<file path="src/rtl/led_pkg.sv">
// Shared LED subsystem defaults, consumed by the trail PWM and the upstream rotator.
package led_pkg;

  localparam int unsigned LED_N_LED_DEF     = 8;
  localparam int unsigned LED_BRIGHT_W_DEF  = 4;
  localparam int unsigned LED_DECAY_DIV_DEF = 16;

  // Counter width able to hold 0..n-1, never narrower than one bit.
  function automatic int unsigned led_cnt_w(input int unsigned n);
    return (n > 1) ? $clog2(n) : 1;
  endfunction

endpackage

</file>
<file path="src/rtl/led_pwm_channel.sv">
// One LED channel: decaying brightness level, per-frame shadow duty and PWM compare.
module led_pwm_channel
  import led_pkg::*;
#(
  parameter int unsigned BRIGHT_W = LED_BRIGHT_W_DEF
) (
  input  logic                clk,
  input  logic                rst_n,
  input  logic                i_en,
  input  logic                i_led,
  input  logic                i_decay_tick,
  input  logic                i_load_duty,
  input  logic [BRIGHT_W-1:0] i_pwm_cnt,
  output logic                o_pwm
);

  localparam logic [BRIGHT_W-1:0] LMAX = '1;

  logic [BRIGHT_W-1:0] r_level;
  logic [BRIGHT_W-1:0] r_duty;
  logic                r_pwm;

  // Brightness: a lit input always wins over a decay step; decay saturates at 0.
  always_ff @(posedge clk or negedge rst_n) begin
    if (!rst_n) begin
      r_level <= '0;
    end else if (!i_en) begin
      r_level <= '0;
    end else if (i_led) begin
      r_level <= LMAX;
    end else if (i_decay_tick && (r_level != '0)) begin
      r_level <= r_level - BRIGHT_W'(1);
    end
  end

  // Duty is only refreshed on the last count of a frame so a frame never glitches.
  always_ff @(posedge clk or negedge rst_n) begin
    if (!rst_n) begin
      r_duty <= '0;
    end else if (!i_en) begin
      r_duty <= '0;
    end else if (i_load_duty) begin
      r_duty <= r_level;
    end
  end

  always_ff @(posedge clk or negedge rst_n) begin
    if (!rst_n) begin
      r_pwm <= 1'b0;
    end else if (!i_en) begin
      r_pwm <= 1'b0;
    end else begin
      r_pwm <= (r_duty > i_pwm_cnt);
    end
  end

  assign o_pwm = r_pwm;

endmodule

</file>
<file path="src/rtl/led_trail_pwm.sv">
// Comet-trail LED driver: shared PWM/decay counters plus one PWM channel per LED.
module led_trail_pwm
  import led_pkg::*;
#(
  parameter int unsigned BRIGHT_W  = LED_BRIGHT_W_DEF,
  parameter int unsigned DECAY_DIV = LED_DECAY_DIV_DEF,
  parameter int unsigned N_LED     = LED_N_LED_DEF
) (
  input  logic             clk,
  input  logic             rst_n,
  input  logic             en,
  input  logic [N_LED-1:0] led_in,
  output logic [N_LED-1:0] pwm_out,
  output logic             frame_tick
);

  localparam int unsigned         DEC_W    = led_cnt_w(DECAY_DIV);
  localparam logic [DEC_W-1:0]    DEC_LAST = DEC_W'(DECAY_DIV - 1);
  localparam logic [BRIGHT_W-1:0] LMAX     = '1;

  logic [BRIGHT_W-1:0] r_pwm_cnt;
  logic [DEC_W-1:0]    r_decay_cnt;
  logic                r_frame_tick;
  logic                w_decay_tick;
  logic                w_frame_end;
  logic [N_LED-1:0]    w_pwm;

  assign w_decay_tick = en && (r_decay_cnt == DEC_LAST);
  assign w_frame_end  = en && (r_pwm_cnt == LMAX);

  // Shared counters; dropping en parks everything at 0 so restart is deterministic.
  always_ff @(posedge clk or negedge rst_n) begin
    if (!rst_n) begin
      r_pwm_cnt    <= '0;
      r_decay_cnt  <= '0;
      r_frame_tick <= 1'b0;
    end else if (!en) begin
      r_pwm_cnt    <= '0;
      r_decay_cnt  <= '0;
      r_frame_tick <= 1'b0;
    end else begin
      r_pwm_cnt    <= r_pwm_cnt + BRIGHT_W'(1);
      r_decay_cnt  <= (r_decay_cnt == DEC_LAST) ? '0 : r_decay_cnt + DEC_W'(1);
      r_frame_tick <= w_frame_end;
    end
  end

  for (genvar g = 0; g < int'(N_LED); g++) begin : g_ch
    led_pwm_channel #(
      .BRIGHT_W (BRIGHT_W)
    ) u_ch (
      .clk          (clk),
      .rst_n        (rst_n),
      .i_en         (en),
      .i_led        (led_in[g]),
      .i_decay_tick (w_decay_tick),
      .i_load_duty  (w_frame_end),
      .i_pwm_cnt    (r_pwm_cnt),
      .o_pwm        (w_pwm[g])
    );
  end

  assign pwm_out    = w_pwm;
  assign frame_tick = r_frame_tick;

endmodule

</file>
<file path="config.mk">
export PLATFORM = ihp-sg13g2
export DESIGN_NAME = led_trail_pwm
export DESIGN_NICKNAME = d
export VERILOG_FILES = /design/src/rtl/led_pkg.sv /design/src/rtl/led_pwm_channel.sv /design/src/rtl/led_trail_pwm.sv
export SDC_FILE = /design/constraint.sdc
export NUM_CORES = 1
export LEC_CHECK = 0
export ABC_AREA = 1
export ABC_CLOCK_PERIOD_IN_PS = 1400
export BUFFER_PORTS_ARGS = -buffer_cell sg13g2_buf_1
export CORE_MARGIN = 18
export CORE_UTILIZATION = 40
export DETAILED_ROUTE_END_ITERATION = 6
export SETUP_SLACK_MARGIN = 0.2
export SYNTH_ARGS = -nofsm -noshare
export SYNTH_HDL_FRONTEND = slang
export SYNTH_SLANG_ARGS = --single-unit
</file>
<file path="constraint.sdc">
create_clock -name clk -period 1.4 [get_ports clk]
set_input_delay 0.28 -clock clk [delete_from_list [all_inputs] [get_ports clk]]
set_output_delay 0.28 -clock clk [all_outputs]
set_load 0.05 [all_outputs]
</file>
==> summary.txt, run 1 <==
Drt
  – Metal3 Wirelength: about 5.4 mm
  – Routed wl Metal4: 209 um
  – First drt pass iteration count: 4
  – Final WL: about 13 mm
  – Vias: 3483
  – DR vias/cell: between 5 and 6
  – Metal2 wire length: 7.22 mm
  – First DRT Iteration DRCs: about 150
  – Residual DRC: 0
  – Routed wire per std cell: between 20 and 25 um
  – Antenna Violating Nets Remaining: 0
  – Top sig layer: Metal4

Run status
  – Status: complete, but fails checks
  – Failing checks: fanout limit

STA
  – Final Critical Period: ~1.1 ns
  – Setup TNS: 0 ns
  – Clk_skew: 0.00610 ns
  – Worst Slack Setup Final: 0.331 ns
  – Max Clk Rate: 936 MHz
  – Final setup violation count: 0
  – Post-route clock period utilization: 0.763
  – RSZ-0062 raised after global routing: false
  – Worst slew pin tran: 0.242 ns
  – Max Slew Vio Count: 0
  – Endpoints failing hold: 0
  – Pins over their fanout limit: 1
  – Rel. slew slack: 0.904

Clocking
  – CTS tree: done
  – Clock Latency Late Sink: 0.29 ns
  – Clock sink count: 81
  – H-tree lvl count: 4
  – Longest Clk Path Bufs: 2
  – Postcts setup bufs: 0
  – Cts bufs inserted: 17
  – Clock-pin slew on the worst setup and hold paths: around 0.03 ns
  – CTS root buf: buf_8

Critical path
  – Reg2reg end: g_ch[0].u_ch.r_duty[2]$_DFFE_PN0P_
  – Largest fanout on the critical path: 8
  – Crit path DAT: 1.22 ns
  – Setup CP Type: reg -> reg
  – CP Capture Type: register
  – CP required: roughly 1.6 ns
  – Register-to-Register Path Depth: 8
  – Crit start category: register
  – Worst r2r src: r_pwm_cnt[0]$_DFF_PN0_
  – R2r setup slk: 0.33 ns

Die
  – Rows: 36
  – Die width: 175 um
  – Tapcells: 0
  – Full die area: 30600 um2
  – Number of placed I/O pins: 20
  – Core area: 18900 um2
  – Starting density of the core: 0.410
  – Die Y: 175 um

GRT
  – First-pass GRT wire length: roughly 21 mm
  – Initial antenna violation count: 0
  – Vias in the first global route: 3500
  – Total gr overflow: 0
  – Tot GR Track Use: 0.0599
  – Largest net degree at the start of global routing: 17

Synth
  – Syn. warnings: 1
  – Seq cells post-synth: 81
  – Mapped cell area: 7730 um2
  – Unique cell type count in the Yosys netlist: 20
  – Cells after synthesis: 520
  – Syn avg cell area: around 15 um2
  – Register area share after synthesis: 0.513
  – Mapped Nets: between 500 and 600

Power and ir drop
  – Pwr Density: 707 nW/um2
  – Worst vdd ir: between 9 and 10 mV
  – Leak: 678 nW

Hold path
  – Hold WC Path Type: in -> reg
  – Hold Path Depth: 3
  – Worst Hold Launch: en
  – Worst Hold End: r_pwm_cnt[0]$_DFF_PN0_

Cells and area
  – Area of the multi-input gates: 3030 um2
  – Sequential cell area: 3970 um2
  – Fillers: 1126
  – Post-route cell area: 8790 um2
  – Antenna Cells: 0
  – Final core utilization: 0.465
  – Share of cells above drive strength 1: 0.144
  – Final net count: slightly below 600
  – Area growth syn-to-layout: 13.6%

Placement
  – Placed inst area: between 7000 and 8000 um2
  – DPL Wire Length: 9.50 mm
  – Port Buffers: 19
  – Setup WS pre-CTS: 0.252 ns
  – Placer congestion estimate: between 0.4 and 0.5

Job
  – Max_cap viols: 0
worst max path at each step:
stage | cells after the start | startpoint | end
2_1_floorplan | 8 | r_pwm_cnt[2]$_DFF_PN0_ | g_ch[1].u_ch.r_duty[0]$_DFFE_PN0P_
3_3_place_gp | 7 | en | g_ch[5].u_ch.r_level[1]$_DFFE_PN0P_
3_5_place_dp | 7 | en | g_ch[2].u_ch.r_level[3]$_DFFE_PN0P_
4_1_cts | 8 | r_pwm_cnt[2]$_DFF_PN0_ | g_ch[0].u_ch.r_duty[2]$_DFFE_PN0P_
5_1_grt | 8 | r_pwm_cnt[1]$_DFF_PN0_ | g_ch[0].u_ch.r_duty[2]$_DFFE_PN0P_
6_report | 8 | r_pwm_cnt[0]$_DFF_PN0_ | g_ch[0].u_ch.r_duty[2]$_DFFE_PN0P_
critical path, stage by stage, from the launching register on:
cell	delay [ns]
dfrbpq_1	0.22
nand2_2	0.08
nor2_2	0.09
nand2_2	0.08
nor2_2	0.10
buf_8	0.11
buf_2	0.14
nand2_2	0.06
o21ai_1	0.05
layout make-up:
type / count / area share
flip-flops and latches: 81 / 0.452
multi-input cells: 341 / 0.345
clock buffers: 17 / 0.0853
repair buffers: 63 / 0.0601
inverters: 73 / 0.0487
clock inverters: 15 / 0.00929
layer usage:
metal / vias to the layer above / GRT usage
Metal1: 1880 / -
Metal2: 1555 / 0.159
Metal3: 48 / 0.0878
Metal4: 0 / 0.00118
Metal5: - / 0
cells in the final DEF, fill, tap and decap left out, drive strengths merged:
master and n:
nand3b 7, nor3 5, nor2 25, dfrbpq 81, a22oi 8, a21oi 17
nand3 82, nor2b 1, o21ai 63, buf 80, nand2 133, inv 88
synthesized netlist by cell type, drive strengths merged:
cell	count	area, um2
inv	73	428
nand3b	7	88.9
a21oi	17	154
nand3	82	744
nor3	5	45.4
dfrbpq	81	3970
o21ai	63	572
a22oi	8	86.8
nor2b	1	9.07
nand2	133	1140
nor2	25	189
buf	25	307
registers in the layout (all words and copies together) (netlist names):
signal,cells
r_pwm_cnt,4
frame_tick,1
g_ch.u_ch.o_pwm,8
g_ch.u_ch.r_duty,32
g_ch.u_ch.r_level,32
r_decay_cnt,4
power by group:
group | internal (mW) | switching [mW]
registers | 3.26 | 0.0989
clock network | 1.74 | 0.763
logic | 0.125 | 0.221
cells by family after synthesis:
kind of cell	after synthesis	share of synthesized area
buffers and inverters	98	0.0951
AOI/OAI and AO/OA	88	0.105
and+or+nand+nor	253	0.287
DFF	81	0.513
timing repair:
item,CTS,global route
hold buffers,0,0
setup endpoints to repair,0,11
resized for setup,0,2
hold endpoints to repair,0,0
per-stage QoR:
stage | std cells | hold slack [ns] | total power, mW
after floorplan | 520 | 0.259 | 3.60
after global placement | 558 | 0.271 | 3.71
after detailed placement | 558 | 0.280 | 3.73
after CTS | 590 | 0.197 | 6.25
after global routing | 590 | 0.205 | 6.41
final | 590 | 0.210 | 6.21
No activity file was read; power rests on OpenSTA's default activity.
==> run 2: changes to the inputs <==
--- a/config.mk
+++ b/config.mk
@@ -6,7 +6,7 @@
 export NUM_CORES = 1
 export LEC_CHECK = 0
 export ABC_AREA = 1
-export ABC_CLOCK_PERIOD_IN_PS = 1400
+export ABC_CLOCK_PERIOD_IN_PS = 1100
 export BUFFER_PORTS_ARGS = -buffer_cell sg13g2_buf_1
 export CORE_MARGIN = 18
 export CORE_UTILIZATION = 40
==> constraint.sdc (replaced) <==
create_clock -name clk -period 1.1 [get_ports clk]
set_input_delay 0.22 -clock clk [delete_from_list [all_inputs] [get_ports clk]]
set_output_delay 0.22 -clock clk [all_outputs]
set_load 0.05 [all_outputs]
==> run 2 against run 1 <==
  * The run still ends with fanout limit unresolved
  * Clock power up 28%
  * Worst hold slack got worse by 0.018 ns
  * Global-route usage up 0.35 points
  * Highest routed layer unchanged
==> summary.txt, run 2 (synthesis gave the netlist of run 1 again) <==
GRT
  – First-pass GRT wire length: 22.4 mm
  – Total gr overflow: 0
  – Tot GR Track Use: 0.0634
  – Largest net degree at the start of global routing: 17
  – Initial antenna violation count: 0
  – Vias in the first global route: 3623

Drt
  – Final WL: 13.8 mm
  – Residual DRC: 0
  – First DRT Iteration DRCs: 221
  – Routed wire per std cell: 22.4 um
  – First drt pass iteration count: 4
  – Vias: 3660
  – DR vias/cell: 5.92
  – Antenna Violating Nets Remaining: 0

Cells and area
  – Area growth syn-to-layout: 21.1%
  – Most frequent cells in the layout: inv_1, nand3_1, dfrbpq_1, nand2_1, o21ai_1
  – Antenna Cells: 0
  – Share of cells above drive strength 1: 0.231
  – Post-Layout Cell Count: 618
  – Fillers: between 1000 and 1500
  – Final net count: between 600 and 700
  – Most common cell after layout, fill and taps aside: inv_1

Clocking
  – Clock Latency Late Sink: 0.30 ns
  – Cts bufs inserted: 17
  – CTS root buf: buf_8
  – H-tree lvl count: 4
  – Longest Clk Path Bufs: 2
  – Clock-pin slew on the worst setup and hold paths: 0.03 ns
  – Clock sink count: 81
  – Hold buffers post-CTS: 0
  – CTS tree: done

Critical path
  – Worst path bufs/invs: 3
  – CP required: 1.26 ns
  – CP Capture Type: register
  – Setup crit start: r_pwm_cnt[2]$_DFF_PN0_
  – Largest fanout on the critical path: 8
  – Largest delay share family, worst path: simple AND/OR/NAND/NOR gates
  – Register-to-Register Path Depth: 8
  – Slowest cell on the critical path: dfrbpq_2
  – Worst r2r src: r_pwm_cnt[2]$_DFF_PN0_
  – Reg2reg end: g_ch[7].u_ch.r_duty[0]$_DFFE_PN0P_
  – Setup CP Type: reg -> reg
  – Crit-path max cell delay: 0.25 ns
  – R2r setup slk: 0.14 ns
  – Crit path DAT: 1.13 ns
  – Crit start category: register
  – Crit-path cells: inv_16 > nor2_2 > nand2_2 > nor2_2 > buf_2 > buf_8 > nand2_2 > o21ai_1

Die
  – Full die area: 30600 um2
  – Die Y: 175 um
  – Die width: 175 um
  – Rows: 36
  – Core area: 18900 um2
  – Tapcells: 0
  – Starting density of the core: 0.410
  – Number of placed I/O pins: 20

STA
  – Post-route clock period utilization: 0.876
  – RSZ-0062 raised after global routing: true
  – Setup TNS: 0 ns
  – Rel. slew slack: 0.896
  – Max Slew Vio Count: 0
  – Max Clk Rate: 1040 MHz
  – Clk_skew: around 0.013 ns
  – Pins over their fanout limit: 1
  – Hold Slack: 0.191 ns
  – Final setup violation count: 0
  – Endpoints failing hold: 0
  – Worst slew pin tran: 0.260 ns
  – Final Critical Period: 0.963 ns

Run status
  – Failing checks: fanout limit
  – Status: complete, but fails checks

Job
  – Max_cap viols: 0

Power and ir drop
  – Pwr Density: 854 nW/um2
  – Comb pwr share: 0.063
  – Switching pwr: 1.42 mW
  – Clock power share: 0.401
  – Leak: approximately 650 nW
  – Switching Fraction: 0.178
  – Worst vdd ir: 8.62 mV
  – Internal: ~6.6 mW
  – Register share of total power: 0.537

Placement
  – Port Buffers: 19
  – Placer congestion estimate: 0.444
  – # placed instances: 558
  – DPL Wire Length: 9.78 mm

Hold path
  – Worst Hold Launch: led_in[0]
  – Hold WC Path Type: in -> reg
  – Hold Path Depth: 4
  – Worst Hold End: g_ch[0].u_ch.r_level[1]$_DFFE_PN0P_
## run 2: cell count changes in the layout (fill, tap and decap cells not counted), moves of 5 or more
cell | before | now
nand2_1 | 85 | 75
buf_4 | 0 | 10
buf_2 | 12 | 26
buf_1 | 48 | 43
nor2_1 | 23 | 15
buf_8 | 4 | 11
nor2_2 | 2 | 10
nand2_2 | 48 | 58
## run 2: final cells by class
cell class	count	area (um2)	share of cell area
repair buffers	91	1020	0.109
flip-flops and latches	81	3980	0.425
multi-input cells	341	3100	0.331
clock buffers	17	749	0.0801
clock inverters	15	81.6	0.00872
inverters	73	430	0.0459
## run 2: power groups by stage
stage | clock (mW) | combinational, mW | sequential [mW]
after floorplan | 0 | 0.312 | 4.27
after global placement | 0 | 0.439 | 4.31
after detailed placement | 0 | 0.458 | 4.31
after CTS | 3.25 | 0.472 | 4.28
after global routing | 3.40 | 0.562 | 4.30
final | 3.20 | 0.501 | 4.29
## run 2: worst max path at each step
stage,depth (start not counted),slack (ns),to
floorplan,8,0.18,g_ch[1].u_ch.r_duty[0]$_DFFE_PN0P_
global placement,7,0.09,g_ch[6].u_ch.r_duty[0]$_DFFE_PN0P_
detailed placement,7,0.06,g_ch[6].u_ch.r_duty[0]$_DFFE_PN0P_
CTS,8,0.17,g_ch[7].u_ch.r_duty[0]$_DFFE_PN0P_
global route,8,0.08,g_ch[3].u_ch.r_duty[1]$_DFFE_PN0P_
finish,8,0.14,g_ch[7].u_ch.r_duty[0]$_DFFE_PN0P_
## run 2: metal layers
| layer | wire length, um | vias up | GRT usage |
|---|---|---|---|
| Metal1 | - | 1939 | - |
| Metal2 | 8090 | 1629 | 0.172 |
| Metal3 | 5390 | 92 | 0.0902 |
| Metal4 | 345 | 0 | 0.00148 |
| Metal5 | 0 | - | 0 |
## run 2: metrics by stage
stage | cell area [um2] | util | setup WS (ns) | power (mW)
6_report | 9360 | 0.496 | 0.137 | 7.99
3_3_place_gp | 8070 | 0.428 | 0.0892 | 4.75
5_1_grt | 9360 | 0.496 | 0.0813 | 8.26
4_1_cts | 9170 | 0.486 | 0.165 | 8.01
3_5_place_dp | 8070 | 0.428 | 0.0569 | 4.77
2_1_floorplan | 7730 | - | 0.179 | 4.58
## run 2: what timing repair did
| action | CTS | global route |
|---|---|---|
| cloned | 0 | 0 |
| setup endpoints to repair | 76 | 73 |
| setup buffers | 15 | 13 |
| resized for setup | 28 | 25 |
| endpoints found under the hold margin | 0 | 0 |
| pin swaps | 6 | 9 |
## run 2: tightest hold or removal path, stage by stage
cell and delay [ns]:
buf_1 0.06, nor2_1 0.07, nand3_1 0.06, nand2_1 0.04
==> run 3: changes to the inputs <==
--- a/config.mk
+++ b/config.mk
@@ -6,11 +6,12 @@
 export NUM_CORES = 1
 export LEC_CHECK = 0
 export ABC_AREA = 1
-export ABC_CLOCK_PERIOD_IN_PS = 1100
+export ABC_CLOCK_PERIOD_IN_PS = 900
 export BUFFER_PORTS_ARGS = -buffer_cell sg13g2_buf_1
 export CORE_MARGIN = 18
 export CORE_UTILIZATION = 40
 export DETAILED_ROUTE_END_ITERATION = 6
+export PLACE_DENSITY = 0.55
 export SETUP_SLACK_MARGIN = 0.2
 export SYNTH_ARGS = -nofsm -noshare
 export SYNTH_HDL_FRONTEND = slang
==> constraint.sdc (replaced) <==
create_clock -name clk -period 0.9 [get_ports clk]
set_input_delay 0.18 -clock clk [delete_from_list [all_inputs] [get_ports clk]]
set_output_delay 0.18 -clock clk [all_outputs]
set_load 0.05 [all_outputs]
==> run 3 against run 2 <==
  * The run ends with fanout limit, setup timing unresolved
  * Register-to-register slack lost 0.17 ns
  * Via count increased by 1.2%
  * Sequential power grew 21%
  * Clock power rose by 23%
  * Largest cell class unchanged
==> summary.txt, run 3 (synthesis gave the netlist of run 1 again) <==
Critical path
  – CP Capture Type: register
  – Slowest cell on the critical path: dfrbpq_2
  – Crit-path cells: inv_16 > nor2_2 > nand2_2 > nor2_2 > buf_8 > buf_8 > nand2_2 > o21ai_1
  – Crit start category: register
  – CP required: 1.06 ns
  – Crit path DAT: 1.09 ns
  – Largest fanout on the critical path: 8
  – R2r setup slk: -0.03 ns
  – Crit-path max cell delay: between 0.2 and 0.3 ns
  – Setup CP Type: reg -> reg

Drt
  – First drt pass iteration count: 4
  – DR vias/cell: 5.64
  – First DRT Iteration DRCs: 212
  – Final WL: approximately 14 mm
  – Vias: 3704
  – Metal2 wire length: ~7.6 mm
  – Residual DRC: 0
  – Antenna Violating Nets Remaining: 0
  – Routed wl Metal4: ~280 um
  – Routed wire per std cell: 21.0 um
  – Metal3 Wirelength: 5.92 mm

Clocking
  – Hold buffers post-CTS: 0
  – CTS tree: done
  – Cts bufs inserted: 17
  – Clock sink count: 81
  – Clock Latency Late Sink: around 0.30 ns
  – CTS root buf: buf_8
  – H-tree lvl count: 4
  – Longest Clk Path Bufs: 2
  – Clock-pin slew on the worst setup and hold paths: 0.03 ns

STA
  – RSZ-0062 raised after global routing: true
  – Rel. slew slack: 0.900
  – Final Critical Period: 0.935 ns
  – Pins over their fanout limit: 1
  – Hold Slack: 0.143 ns
  – Max Slew Vio Count: 0
  – Worst Slack Setup Final: -0.0350 ns
  – Final setup violation count: 20
  – Clk_skew: roughly 0.005 ns
  – Post-route clock period utilization: 1.04
  – Endpoints failing hold: 0
  – Max Clk Rate: 1070 MHz
  – Worst slew pin tran: ~0.25 ns
  – Setup TNS: -0.262 ns

Placement
  – Placer congestion estimate: 0.448
  – Port Buffers: 19
  – DPL Wire Length: 10.3 mm
  – Setup WS pre-CTS: -0.234 ns

Power and ir drop
  – Pwr Density: 985 nW/um2
  – Leak: 624 nW
  – Final Power: 9.89 mW
  – Worst vdd ir: 28.2 mV

Die
  – Number of placed I/O pins: 20
  – Core area: 18900 um2
  – Die Y: 175 um
  – Rows: 36
  – Starting density of the core: 0.410
  – Tapcells: 0
  – Full die area: approximately 30000 um2
  – Die width: 175 um

GRT
  – Largest net degree at the start of global routing: 17
  – Tot GR Track Use: 0.0633
  – Initial antenna violation count: 0
  – First-pass GRT wire length: 22.5 mm
  – Total gr overflow: 0
  – Vias in the first global route: 3752

Cells and area
  – Most frequent cells in the layout: inv_1, nand3_1, nand2_1, dfrbpq_1, buf_1
  – Antenna Cells: 0
  – Area growth syn-to-layout: 29.9%
  – Most common cell after layout, fill and taps aside: inv_1
  – Final net count: 655
  – Share of cells above drive strength 1: 0.242

Run status
  – Failing checks: fanout limit, setup timing
  – Status: complete, but fails checks

Hold path
  – Hold WC Path Type: in -> reg

Job
  – Max_cap viols: 0
==> run 3: stage by stage <==
stage | instances | util | area [um2]
2_1_floorplan | 520 | - | 7780
3_5_place_dp | 614 | 0.459 | 8670
4_1_cts | 650 | 0.522 | 9850
6_report | 657 | 0.532 | 10000
3_3_place_gp | 613 | 0.459 | 8660
5_1_grt | 657 | 0.532 | 10000
==> run 3: final cells by class <==
cell class | count | area (um2)
clock buffers | 17 | 749
clock inverters | 15 | 81.6
fillers | 1077 | 8830
inverters | 73 | 443
multi-input cells | 341 | 3090
flip-flops and latches | 81 | 3990
repair buffers | 130 | 1690
==> run 3: critical path, delay by kind of cell, from the launching register on <==
kind | cells | cell delay (ns)
flops | 1 | 0.25
simple gates | 4 | 0.28
compound gates | 1 | 0.05
buf+inv | 3 | 0.23
==> run 3: worst paths after layout <==
path | depth (start not counted) | start | to
min in group asynchronous | 1 | rst_n | r_decay_cnt[0]$_DFF_PN0_
worst min-delay path | 4 | led_in[4] | g_ch[4].u_ch.r_level[1]$_DFFE_PN0P_
worst min register to register | 2 | g_ch[3].u_ch.r_duty[0]$_DFFE_PN0P_ | g_ch[3].u_ch.r_duty[0]$_DFFE_PN0P_
max in group asynchronous | 3 | rst_n | r_decay_cnt[3]$_DFF_PN0_
worst max register to register | 8 | r_pwm_cnt[2]$_DFF_PN0_ | g_ch[2].u_ch.r_duty[1]$_DFFE_PN0P_
worst max-delay path | 8 | r_pwm_cnt[2]$_DFF_PN0_ | g_ch[2].u_ch.r_duty[1]$_DFFE_PN0P_
==> run 3: layer usage <==
metal,vias to the layer above,track usage,part of all wire
Metal2,1624,0.160,0.55
Metal5,-,0,0
Metal1,2024,-,-
Metal3,56,0.100,0.43
Metal4,0,0,0.020
==> run 3: timing repair <==
item	in CTS	in global routing
setup endpoints to repair	86	86
hold endpoints to repair	0	0
pin swaps	6	10
setup buffers	4	7
gates resized for setup	58	24
==> run 3: report_power, final <==
part	switching (mW)	total, mW	internal (mW)
Clock	1.23	3.93	2.71
Combinational	0.443	0.785	0.341
Sequential	0.0939	5.17	5.08
Total	1.76	9.89	8.13
